File: src/rtl/deserializer.sv
// deserializer: serial-to-parallel receiver for an LSB-first serial link.
//
// Takes one bit per clk edge where sin_valid=1 and builds N-bit words LSB-first.
// Each finished word is presented on a valid/ready output port. An sof with
// sin_valid=1 restarts framing, so the bit on sin becomes bit 0 of a new word.
// A word that finishes while the output still holds an unconsumed word is
// dropped, and this sets the sticky overrun flag.
//
// Ports:
//   clk        in   rising-edge clock
//   reset      in   synchronous, active-low reset of all state
//   sin        in   serial data bit, LSB of each word first
//   sin_valid  in   qualifies sin (and sof) on this edge
//   sof        in   start of frame: sin is bit 0 of a new word
//   data_out   out  N-bit assembled word, held while out_valid=1
//   out_valid  out  data_out holds an unconsumed word
//   out_ready  in   consumer accepts the word when out_valid=1
//   busy       out  a partial word (1..N-1 bits) is held
//   overrun    out  sticky: a completed word was dropped; cleared only by reset

module deserializer #(
  parameter int unsigned N = 8
) (
  input  logic         clk,
  input  logic         reset,
  input  logic         sin,
  input  logic         sin_valid,
  input  logic         sof,
  output logic [N-1:0] data_out,
  output logic         out_valid,
  input  logic         out_ready,
  output logic         busy,
  output logic         overrun
);

  localparam int unsigned CntW = (N > 2) ? $clog2(N) : 1;

  typedef enum logic [0:0] {StIdle, StShift} state_e;

  state_e          state_q, state_d;
  logic [N-1:0]    sr_q, sr_d;
  logic [CntW-1:0] cnt_q, cnt_d;
  logic [N-1:0]    data_q, data_d;
  logic            valid_q, valid_d;
  logic            overrun_q, overrun_d;

  logic [N-1:0]    word;
  logic            complete;
  logic            accept;

  // The word as it stands once the current bit is shifted in.
  assign word   = {sin, sr_q[N-1:1]};
  assign accept = valid_q & out_ready;

  always_comb begin
    state_d   = state_q;
    sr_d      = sr_q;
    cnt_d     = cnt_q;
    data_d    = data_q;
    valid_d   = valid_q;
    overrun_d = overrun_q;
    complete  = 1'b0;

    if (sin_valid) begin
      sr_d = word;
      if (sof) begin
        // Resync: drop any partial word silently, this bit is bit 0.
        cnt_d   = CntW'(1);
        state_d = StShift;
      end else begin
        unique case (state_q)
          StIdle: begin
            cnt_d   = CntW'(1);
            state_d = StShift;
          end
          StShift: begin
            if (cnt_q == CntW'(N - 1)) begin
              complete = 1'b1;
              cnt_d    = '0;
              state_d  = StIdle;
            end else begin
              cnt_d = cnt_q + CntW'(1);
            end
          end
          default: begin
            cnt_d   = '0;
            state_d = StIdle;
          end
        endcase
      end
    end

    if (complete) begin
      // A handshake on the same edge frees the output, so there is no drop.
      if (!valid_q || accept) begin
        data_d  = word;
        valid_d = 1'b1;
      end else begin
        overrun_d = 1'b1;
      end
    end else if (accept) begin
      valid_d = 1'b0;
    end
  end

  always_ff @(posedge clk) begin
    if (!reset) begin
      state_q   <= StIdle;
      sr_q      <= '0;
      cnt_q     <= '0;
      data_q    <= '0;
      valid_q   <= 1'b0;
      overrun_q <= 1'b0;
    end else begin
      state_q   <= state_d;
      sr_q      <= sr_d;
      cnt_q     <= cnt_d;
      data_q    <= data_d;
      valid_q   <= valid_d;
      overrun_q <= overrun_d;
    end
  end

  assign data_out  = data_q;
  assign out_valid = valid_q;
  assign busy      = (state_q == StShift);
  assign overrun   = overrun_q;

endmodule
File: config.mk
export PLATFORM = asap7
export DESIGN_NAME = deserializer
export DESIGN_NICKNAME = d
export VERILOG_FILES = /design/src/rtl/deserializer.sv
export SDC_FILE = /design/constraint.sdc
export NUM_CORES = 1
export LEC_CHECK = 0
export BUFFER_PORTS_ARGS = -buffer_cell BUFx2_ASAP7_75t_R
export CAP_MARGIN = 10
export CORE_MARGIN = 1.2
export CORE_UTILIZATION = 48
export CORNER = TC
export DETAILED_ROUTE_END_ITERATION = 7
export PLACE_DENSITY = 0.71
export SYNTH_ARGS = -nofsm -noshare
export SYNTH_HDL_FRONTEND = slang
export SYNTH_SLANG_ARGS = --single-unit
File: constraint.sdc
# times in ps, capacitances in fF
create_clock -name clk -period 290 [get_ports clk]
set_clock_uncertainty 10 [all_clocks]
set_input_delay 43.5 -clock clk [delete_from_list [all_inputs] [get_ports clk]]
set_output_delay 43.5 -clock clk [all_outputs]
set_load 1 [all_outputs]
# [Word level (Yosys, flattened, before mapping)]
# Index checks and enable logic that the tools add are counted.
[op_classes] addsub=1 n_eq_ne=2 n_mux=13 bitwise_logic=3 n_reduce_logical=6
[op_table] op="$mux W1" n=9
[op_table] op="$mux W3" n=2
[op_table] op="$pmux W3 S2" n=1
[op_table] op="$reduce_and A2 Y1" n=3
[op_table] op="$add A3 B1 Y3 const B" n=1
[op_table] op="$eq A3 B3 Y1 const B" n=1
[op_table] op="$ne A2 B1 Y1 const B" n=1
[op_table] op="$not A1 Y1" n=2
[op_table] op="$pmux W1 S2" n=1
[op_table] op="$reduce_bool A2 Y1" n=1
[op_table] op="$and A1 B1 Y1" n=1
[op_table] op="$logic_not A1 Y1" n=1
[op_table] op="$logic_or A1 B1 Y1" n=1
[word_totals] ff_bits=22 inputBits=6 out_inout_bits=11 elab_cells=31

# [Depth between registers and ports, before layout]
# Gate-level depths: netlist of the first run.
[logic_depth] depth_word=7 depth_mapped=7 ltp_nobuf=4

# [Worst setup path before layout of the first run]
# OpenSTA, ideal clock, no wires.
[synth_path] kind="register -> register" startpoint="reg cnt_q[1]" endpoint="reg data_q[5], in the netlist data_out[5]" setup_ps=20.1 arrival_time_ps=217.8 required_time_ps=259.9 setup_slack_ps=42.1 path_stages_with_launch=7 period_less_slack_ps=247.9 cell_sequence="DFFHQNx1 > OR4x1 > OR4x1 > BUFx6f > BUFx12f > NAND2x1 > OA211x2"
[synth_between] elab_chain_len=6
[synth_rtl] element="start: declaration" line_no="42" rtl="logic [CntW-1:0] cnt_q, cnt_d;"
[synth_rtl] element="start signal: assignment" line_no="117" rtl="cnt_q <= cnt_d;"
[synth_rtl] element="$eq A3 B3 Y1" line_no="77" rtl="if (cnt_q == CntW'(N - 1)) begin"
[synth_rtl] element="$mux W1" line_no="77"
[synth_rtl] element="$mux W1" line_no="71" rtl="unique case (state_q)"
[synth_rtl] element="$mux W1" line_no="66" rtl="if (sof) begin"
[synth_rtl] element="$mux W1" line_no="64" rtl="if (sin_valid) begin"
[synth_rtl] element="$reduce_and A2 Y1 (no line)"
[synth_rtl] element="end signal: assignment" line_no="118" rtl="data_q <= data_d;"
[synth_rtl] element="end: declaration" line_no="43" rtl="logic [N-1:0] data_q, data_d;"
# No other way between the ends.
# A chain may end at the register's enable or synchronous reset.

# [Final worst setup path of the first run]
[layout_path] startpoint="reg cnt_q[1]" endpoint="reg data_q[4], in the netlist data_out[4]"
# Same word-level chain as after synthesis.

==> metrics.md, run 1 <==
| Metric | Value |
|---|---|
| VDD IR max | `3379 uV` |
| CTS Root Cell | `BUFx2` |
| FMAX | `~4 GHz` |
| Via Count | `around 830` |
| Seq cells post-synth | `21` |
| Largest net degree at the start of global routing | `22` |
| Synth Area per Inst | `approximately 0.13 sq um` |
| CTS tree | `built` |
| DR pass1 iterations | `4` |
| Post-synthesis net count | `roughly 110` |
| Post-DRT Antenna Nets | `0` |
| Site row count | `18` |
| CTS Buffer Depth | `2` |
| Share of layout cells above drive strength 1 | `between 30 and 40%` |
| # resized after CTS | `0` |
| PnR worst setup slack | `approximately 36 ps` |
| Critical Path Start Type | `flop` |
| Clk Latency, worst-skew pair | `~47 ps` |
| DRC viols | `0` |
| Number of antenna diodes | `0` |
| RR Endpoint | `data_out[4]` |
| Post-Syn Area | `12.77 sq um` |
| PwrDens | `~9500 mW/mm^2` |
| Lkg Pwr | `12.87 nW` |
| Critical path buffer and inverter count | `1` |
| Worst path depth | `5` |
| Final design utilization | `around three fifths` |
| Initial DRC count | `16` |
| CP top delay family | `simple AND/OR/NAND/NOR gates` |
| Worst Setup EP | `data_out[4]` |
| RR Startpoint | `cnt_q[1]` |
| Layout area overhead | `15.53%` |
| WHS | `8.457 ps` |
| Sequential share of the synthesized area | `a little under half` |
| TNS Setup | `0 ps` |
| FF/Latch Area | `around 6.1 sq um` |
| CTS Hold Bufs | `0` |
| Total gr overflow | `0` |
| WP data arrival | `around 280 ps` |
| CP required | `316 ps` |
| Syn Inst Count | `a little under 100` |
| Routed M3 length | `around 85 microns` |
| Routed wl M4 | `10 microns` |
| Commonest non-fill, non-tap cell in the layout | `INVx1` |
| Register-to-Register Path Depth | `5` |
| Min cycle time layout | `about 250 ps` |
| RSZ-0062 raised after global routing | `false` |
| CP cell instances | `OR4x1, OR4x1, BUFx3, NAND2x1, OA211x2` |
| First-pass GRT wire length | `330 microns` |
| Max Used Layer | `M5` |
| Least-Margin Pin Slew | `61.68 ps` |
| Critical Path Sink Type | `flop` |
| Fin nets | `between 100 and 150` |
| Period utilisation layout | `approximately 90%` |
| Type of the worst min-delay path | `input port to flop` |
| Kind of critical path | `flop to flop` |
| Post-CTS setup repair buffer count | `0` |
| Core Region | `roughly 25 sq um` |
| Max_cap viols | `0` |
| Final cell count without fillers | `roughly 150` |
| Status | `finished clean` |
| Slowest cell on the critical path | `DFFHQNx1` |
| Top post-synthesis cells by area | `DFFHQNx1 (48%), OA211x2 (16%), NAND2x1 (10%)` |
| Die X | `around 7.6 microns` |
| CP Launch Point | `cnt_q[1]` |
| Die area | `between 50 and 60 sq um` |
| Tot GR Track Use | `under 10%` |
| Pre-CTS WS | `approximately 40 ps` |
| Commonest non-fill, non-tap cells in the layout | `INVx1 (23), DFFHQNx1 (21), BUFx2 (20)` |
| Vias in the first global route | `801` |
| Vias per inst | `approximately 5.5` |
| Ys Warns | `1` |
| Clock transition at path regs | `35 ps` |
| Most Frequent Cell on Critical Path | `OR4x1` |
| R2R Setup Slk | `around 36 ps` |
| Post-DP HPWL | `about 140 microns` |
| Cell taking the most area after synthesis | `DFFHQNx1` |
| Distinct cells, synth | `19` |
| Placed Cells | `about 150` |
| Area taken by multi-input logic gates | `just under 5 sq um` |
| Max incr delay on CP | `approximately 67 ps` |
| WL per Instance | `approximately 1.3 microns` |
| Fillers | `153` |
| WL final | `approximately 190 microns` |
| Post-synth top area share | `47.95%` |
| IO buf count | `16` |
| Initial Utilization | `51.77%` |
| GPL Wtd Cong | `approximately 0.46` |
| TritonCTS buffer count | `3` |
| CP max FO | `16` |
| Relative slew slack | `around four fifths` |
| Count of final setup violators | `0` |
| Final Hold Viols | `0` |
| CTS H-tree lvls | `1` |
| Die Y | `roughly 7.6 microns` |
| Final slew viol count | `0` |
| Clock tree sinks | `21` |
| Wl on M2 | `~87 microns` |
| Num ports | `17` |
==> metrics by stage <==
stage	instance area (sq um)	total power [mW]
finish	14.76	0.1404
global route	14.76	0.1441
CTS	14.76	0.1409
detailed placement	14.46	0.1045
global placement	14.46	0.1045
floorplan	12.77	0.1023
==> cell families after synthesis <==
logic type | count (synthesis) | share of synthesized area [%]
buffers and inverters | 30 | 13.81
and+or+nand+nor | 26 | 18.04
DFF | 21 | 47.95
AOI/OAI and AO/OA | 22 | 20.21
==> how the worst min path moves through the flow <==
stage | start | endpoint | slack, ps | cells after the start
finish | out_ready | overrun | 8 | 3
global route | out_ready | overrun | 7 | 3
CTS | out_ready | overrun | 8 | 3
detailed placement | overrun | overrun | 46 | 1
global placement | overrun | overrun | 43 | 1
floorplan | overrun | overrun | 42 | 1
==> final cells by class <==
type / instances / share of cell area [%]
Clock buffer: 4 / 1.976
Multi-Input combinational cell: 48 / 33.10
Timing Repair Buffer: 18 / 9.091
Inverter: 24 / 7.213
Tap cell: 36 / 7.115
Sequential cell: 21 / 41.50
==> flip-flops by register name (all words and copies together) (netlist names) <==
register	flops
busy	1
data_out	8
sr_q	7
overrun	1
out_valid	1
cnt_q	3
==> power by group <==
part | switching (mW) | internal (mW) | leakage (nW)
logic | 0.00586 | 0.00526 | 7.93
registers | 0.00214 | 0.0876 | 4.66
clock network | 0.0254 | 0.0141 | 0.273
total | 0.0334 | 0.107 | 12.9
==> layer usage <==
layer,global-route usage (%),vias up
M1,-,349
M2,10.26,431
M3,7.667,36
M4,1.436,13
M5,1.766,0
M6,0,0
M7,0,-
==> worst register-to-register path, stage delays in order, from the launching register on <==
cell and delay, ps:
DFFHQNx1 67, OR4x1 45, OR4x1 39, BUFx3 33, NAND2x1 19, OA211x2 28
==> Yosys cell counts <==
cell type and number:
AND2x2 1, AND3x1 2, AO21x1 1, AO32x1 1, AOI211x1 1, AOI21x1 1
BUFx12f 1, BUFx2 4, BUFx6f 1, DFFHQNx1 21, INVx1 23, INVx2 1
NAND2x1 15, NOR2x1 2, OA211x2 17, OA21x2 1, OR2x2 1, OR3x1 3
OR4x1 2
Note: power is estimated with default switching activity, not from simulation.
==> inputs of run 2 (changes only) <==
--- a/config.mk
+++ b/config.mk
@@ -11,7 +11,8 @@
 export CORE_UTILIZATION = 48
 export CORNER = TC
 export DETAILED_ROUTE_END_ITERATION = 7
-export PLACE_DENSITY = 0.71
+export MAX_ROUTING_LAYER = M5
+export PLACE_DENSITY = 0.72
 export SYNTH_ARGS = -nofsm -noshare
 export SYNTH_HDL_FRONTEND = slang
 export SYNTH_SLANG_ARGS = --single-unit
==> run 2 against run 1 <==
Effect of this change: clock power decreased by 2%; worst hold slack got worse by 0.45 ps; sequential power about the same; critical path type unchanged; critical endpoint is now data_out[0]; highest routed layer unchanged.
==> metrics.md, run 2 (synthesis results as in run 1) <==
| Metric | Value |
|---|---|
| Post-CTS setup repair buffer count | `0 (unchanged)` |
| Clock power frac | `27.8% (-0.4 points)` |
| Hold Crit Start | `out_ready` |
| Register-to-Register Path Depth | `5 (unchanged)` |
| Tot GR Track Use | `5.583% (+1.3 points)` |
| Post-DRT Antenna Nets | `0 (unchanged)` |
| Commonest non-fill, non-tap cell in the layout | `INVx1` |
| Final slew viol count | `0 (unchanged)` |
| WL final | `184 microns (-3.7%)` |
| Via Count | `799 (-3.6%)` |
| Placed Cells | `147 (unchanged)` |
| Reg power frac | `64.2% (+0.3 points)` |
| FMAX | `3.919 GHz (-0.64%)` |
| Core Region | `24.67 sq um (unchanged)` |
| Type of the worst min-delay path | `input port to flop` |
| Number of antenna diodes | `0 (unchanged)` |
| Initial Utilization | `51.77% (unchanged)` |
| CP max FO | `16 (unchanged)` |
| WL per Instance | `1.219 microns (-3.7%)` |
| # resized after CTS | `0 (unchanged)` |
| Max_cap viols | `0 (unchanged)` |
| DR pass1 iterations | `4 (unchanged)` |
| CTS Hold Bufs | `0 (unchanged)` |
| Share of layout cells above drive strength 1 | `37.39% (unchanged)` |
| Sw Share | `23.44% (-0.37 points)` |
| Site row count | `18 (unchanged)` |
| Initial DRC count | `18 (+2)` |
| R2R Setup Slk | `35 ps (-2 ps)` |
| Least-Margin Pin Slew | `58.11 ps (-3.567 ps)` |
| Clock tree sinks | `21 (unchanged)` |
| Post-DP HPWL | `141.7 microns (+1.4%)` |
| Int Power | `0.1070 mW (about the same)` |
| Status | `finished clean` |
| Total gr overflow | `0 (unchanged)` |
| Num ports | `17 (unchanged)` |
| DRC viols | `0 (unchanged)` |
| IO buf count | `16 (unchanged)` |
| Vias per inst | `5.291 (-3.6%)` |
| WP data arrival | `280 ps (about the same)` |
| Die Y | `7.558 microns (unchanged)` |
| PwrDens | `9468 mW/mm^2 (-0.46%)` |
| TNS Setup | `0 ps (unchanged)` |
| Period utilisation layout | `88.00% (+0.56 points)` |
| Die X | `7.558 microns (unchanged)` |
| VDD IR max | `4266 uV (+26%)` |
| Critical Path Sink Type | `flop` |
| Slowest cell on the critical path | `DFFHQNx1` |
| RR Endpoint | `data_out[0]` |
| Kind of critical path | `flop to flop` |
| Vias in the first global route | `811 (+1.2%)` |
| Lkg Pwr | `12.87 nW (unchanged)` |
| Layout area overhead | `15.53% (unchanged)` |
| Relative slew slack | `81.84% (+1.1 points)` |
| Routed wl M4 | `12 microns (+20%)` |
| Max FFs per register | `8 (unchanged)` |
| Clock transition at path regs | `35 ps (about the same)` |
| Most Frequent Cell on Critical Path | `OR4x1` |
| CTS Buffer Depth | `2 (unchanged)` |
| Count of final setup violators | `0 (unchanged)` |
| TritonCTS buffer count | `3 (unchanged)` |
| CP required | `315 ps (about the same)` |
| CTS Root Cell | `BUFx2` |
| Die area | `57.12 sq um (unchanged)` |
| Combinational share of power | `7.9% (about the same)` |
| Max incr delay on CP | `68 ps (about the same)` |
| GPL Wtd Cong | `0.4801 (+4.4%)` |
| RR Startpoint | `cnt_q[1]` |
| Final Hold Viols | `0 (unchanged)` |
| Largest net degree at the start of global routing | `22 (unchanged)` |
| Final cell count without fillers | `151 (unchanged)` |
| Routed M3 length | `78 microns (-8.2%)` |
| First-pass GRT wire length | `323 microns (-2.1%)` |
| Commonest non-fill, non-tap cells in the layout | `INVx1 (23), DFFHQNx1 (21), BUFx2 (20)` |
| CTS tree | `built` |
| NetSw | `0.03274 mW (-2.0%)` |
| Hold Path Depth | `3 (unchanged)` |
| Clk Latency, worst-skew pair | `47 ps (about the same)` |
| Hold Path Sink | `overrun` |
| RSZ-0062 raised after global routing | `false` |
| Wl on M2 | `86 microns (-1.1%)` |
| CTS H-tree lvls | `1 (unchanged)` |
| Min cycle time layout | `255.2 ps (+1.630 ps)` |
| CP cell instances | `OR4x1, OR4x1, BUFx3, NAND2x1, OA211x2` |
| Critical Path Start Type | `flop` |
| Fin nets | `122 (unchanged)` |
==> run 2: cell counts in the layout (fill, tap and decap cells not counted) <==
Identical to the previous run, type by type.
==> run 2: worst max path at each step <==
stage | from | end | depth (start not counted) | slack (ps)
2_1_floorplan | cnt_q[1] | data_out[5] | 6 | 42
3_3_place_gp | sof | data_out[4] | 6 | 41
3_5_place_dp | sof | data_out[0] | 6 | 40
4_1_cts | cnt_q[1] | data_out[4] | 5 | 38
5_1_grt | cnt_q[1] | data_out[1] | 5 | 28
6_report | cnt_q[1] | data_out[0] | 5 | 35
==> run 2: per-stage QoR <==
step	util (%)	worst slack [ps]	power, mW	instance area, sq um	hold WS, ps
3_5_place_dp	58.63	40.01	0.1046	14.46	45.28
4_1_cts	59.81	37.83	0.1407	14.76	7.528
3_3_place_gp	58.63	41.21	0.1044	14.46	43.30
5_1_grt	59.81	28.47	0.1439	14.76	6.345
2_1_floorplan	-	42.10	0.1023	12.77	41.73
6_report	59.81	34.81	0.1397	14.76	8.010
==> run 2: metal layers <==
| layer | global-route usage, % | up-vias | share of wire, % |
|---|---|---|---|
| M6 | - | 0 | 0 |
| M2 | 9.866 | 400 | 47 |
| M7 | - | - | 0 |
| M3 | 7.558 | 39 | 42 |
| M1 | - | 349 | - |
| M5 | 2.208 | 0 | 3.8 |
| M4 | 1.436 | 11 | 6.5 |
==> run 2: critical path: cells and delay by family (launching register included) <==
family                 cells  cell delay (ps)
and+or+nand+nor            3              101
DFF                        1               68
AOI/OAI and AO/OA          1               28
buffers and inverters      1               33
==> run 2: layout make-up <==
type | instances | area [sq um]
Multi-Input combinational cell | 48 | 4.884
Timing Repair Buffer | 18 | 1.341
Sequential cell | 21 | 6.124
Clock buffer | 4 | 0.2916
Fill cell | 147 | 9.914
Inverter | 24 | 1.064
Tap cell | 36 | 1.050
==> run 2: power by group through the flow <==
stage	logic, mW	clock network [mW]	registers [mW]
after floorplan	0.00899	0	0.0933
after global placement	0.0110	0	0.0935
after detailed placement	0.0111	0	0.0935
after CTS	0.0111	0.0398	0.0897
after global routing	0.0120	0.0421	0.0898
final	0.0111	0.0389	0.0898
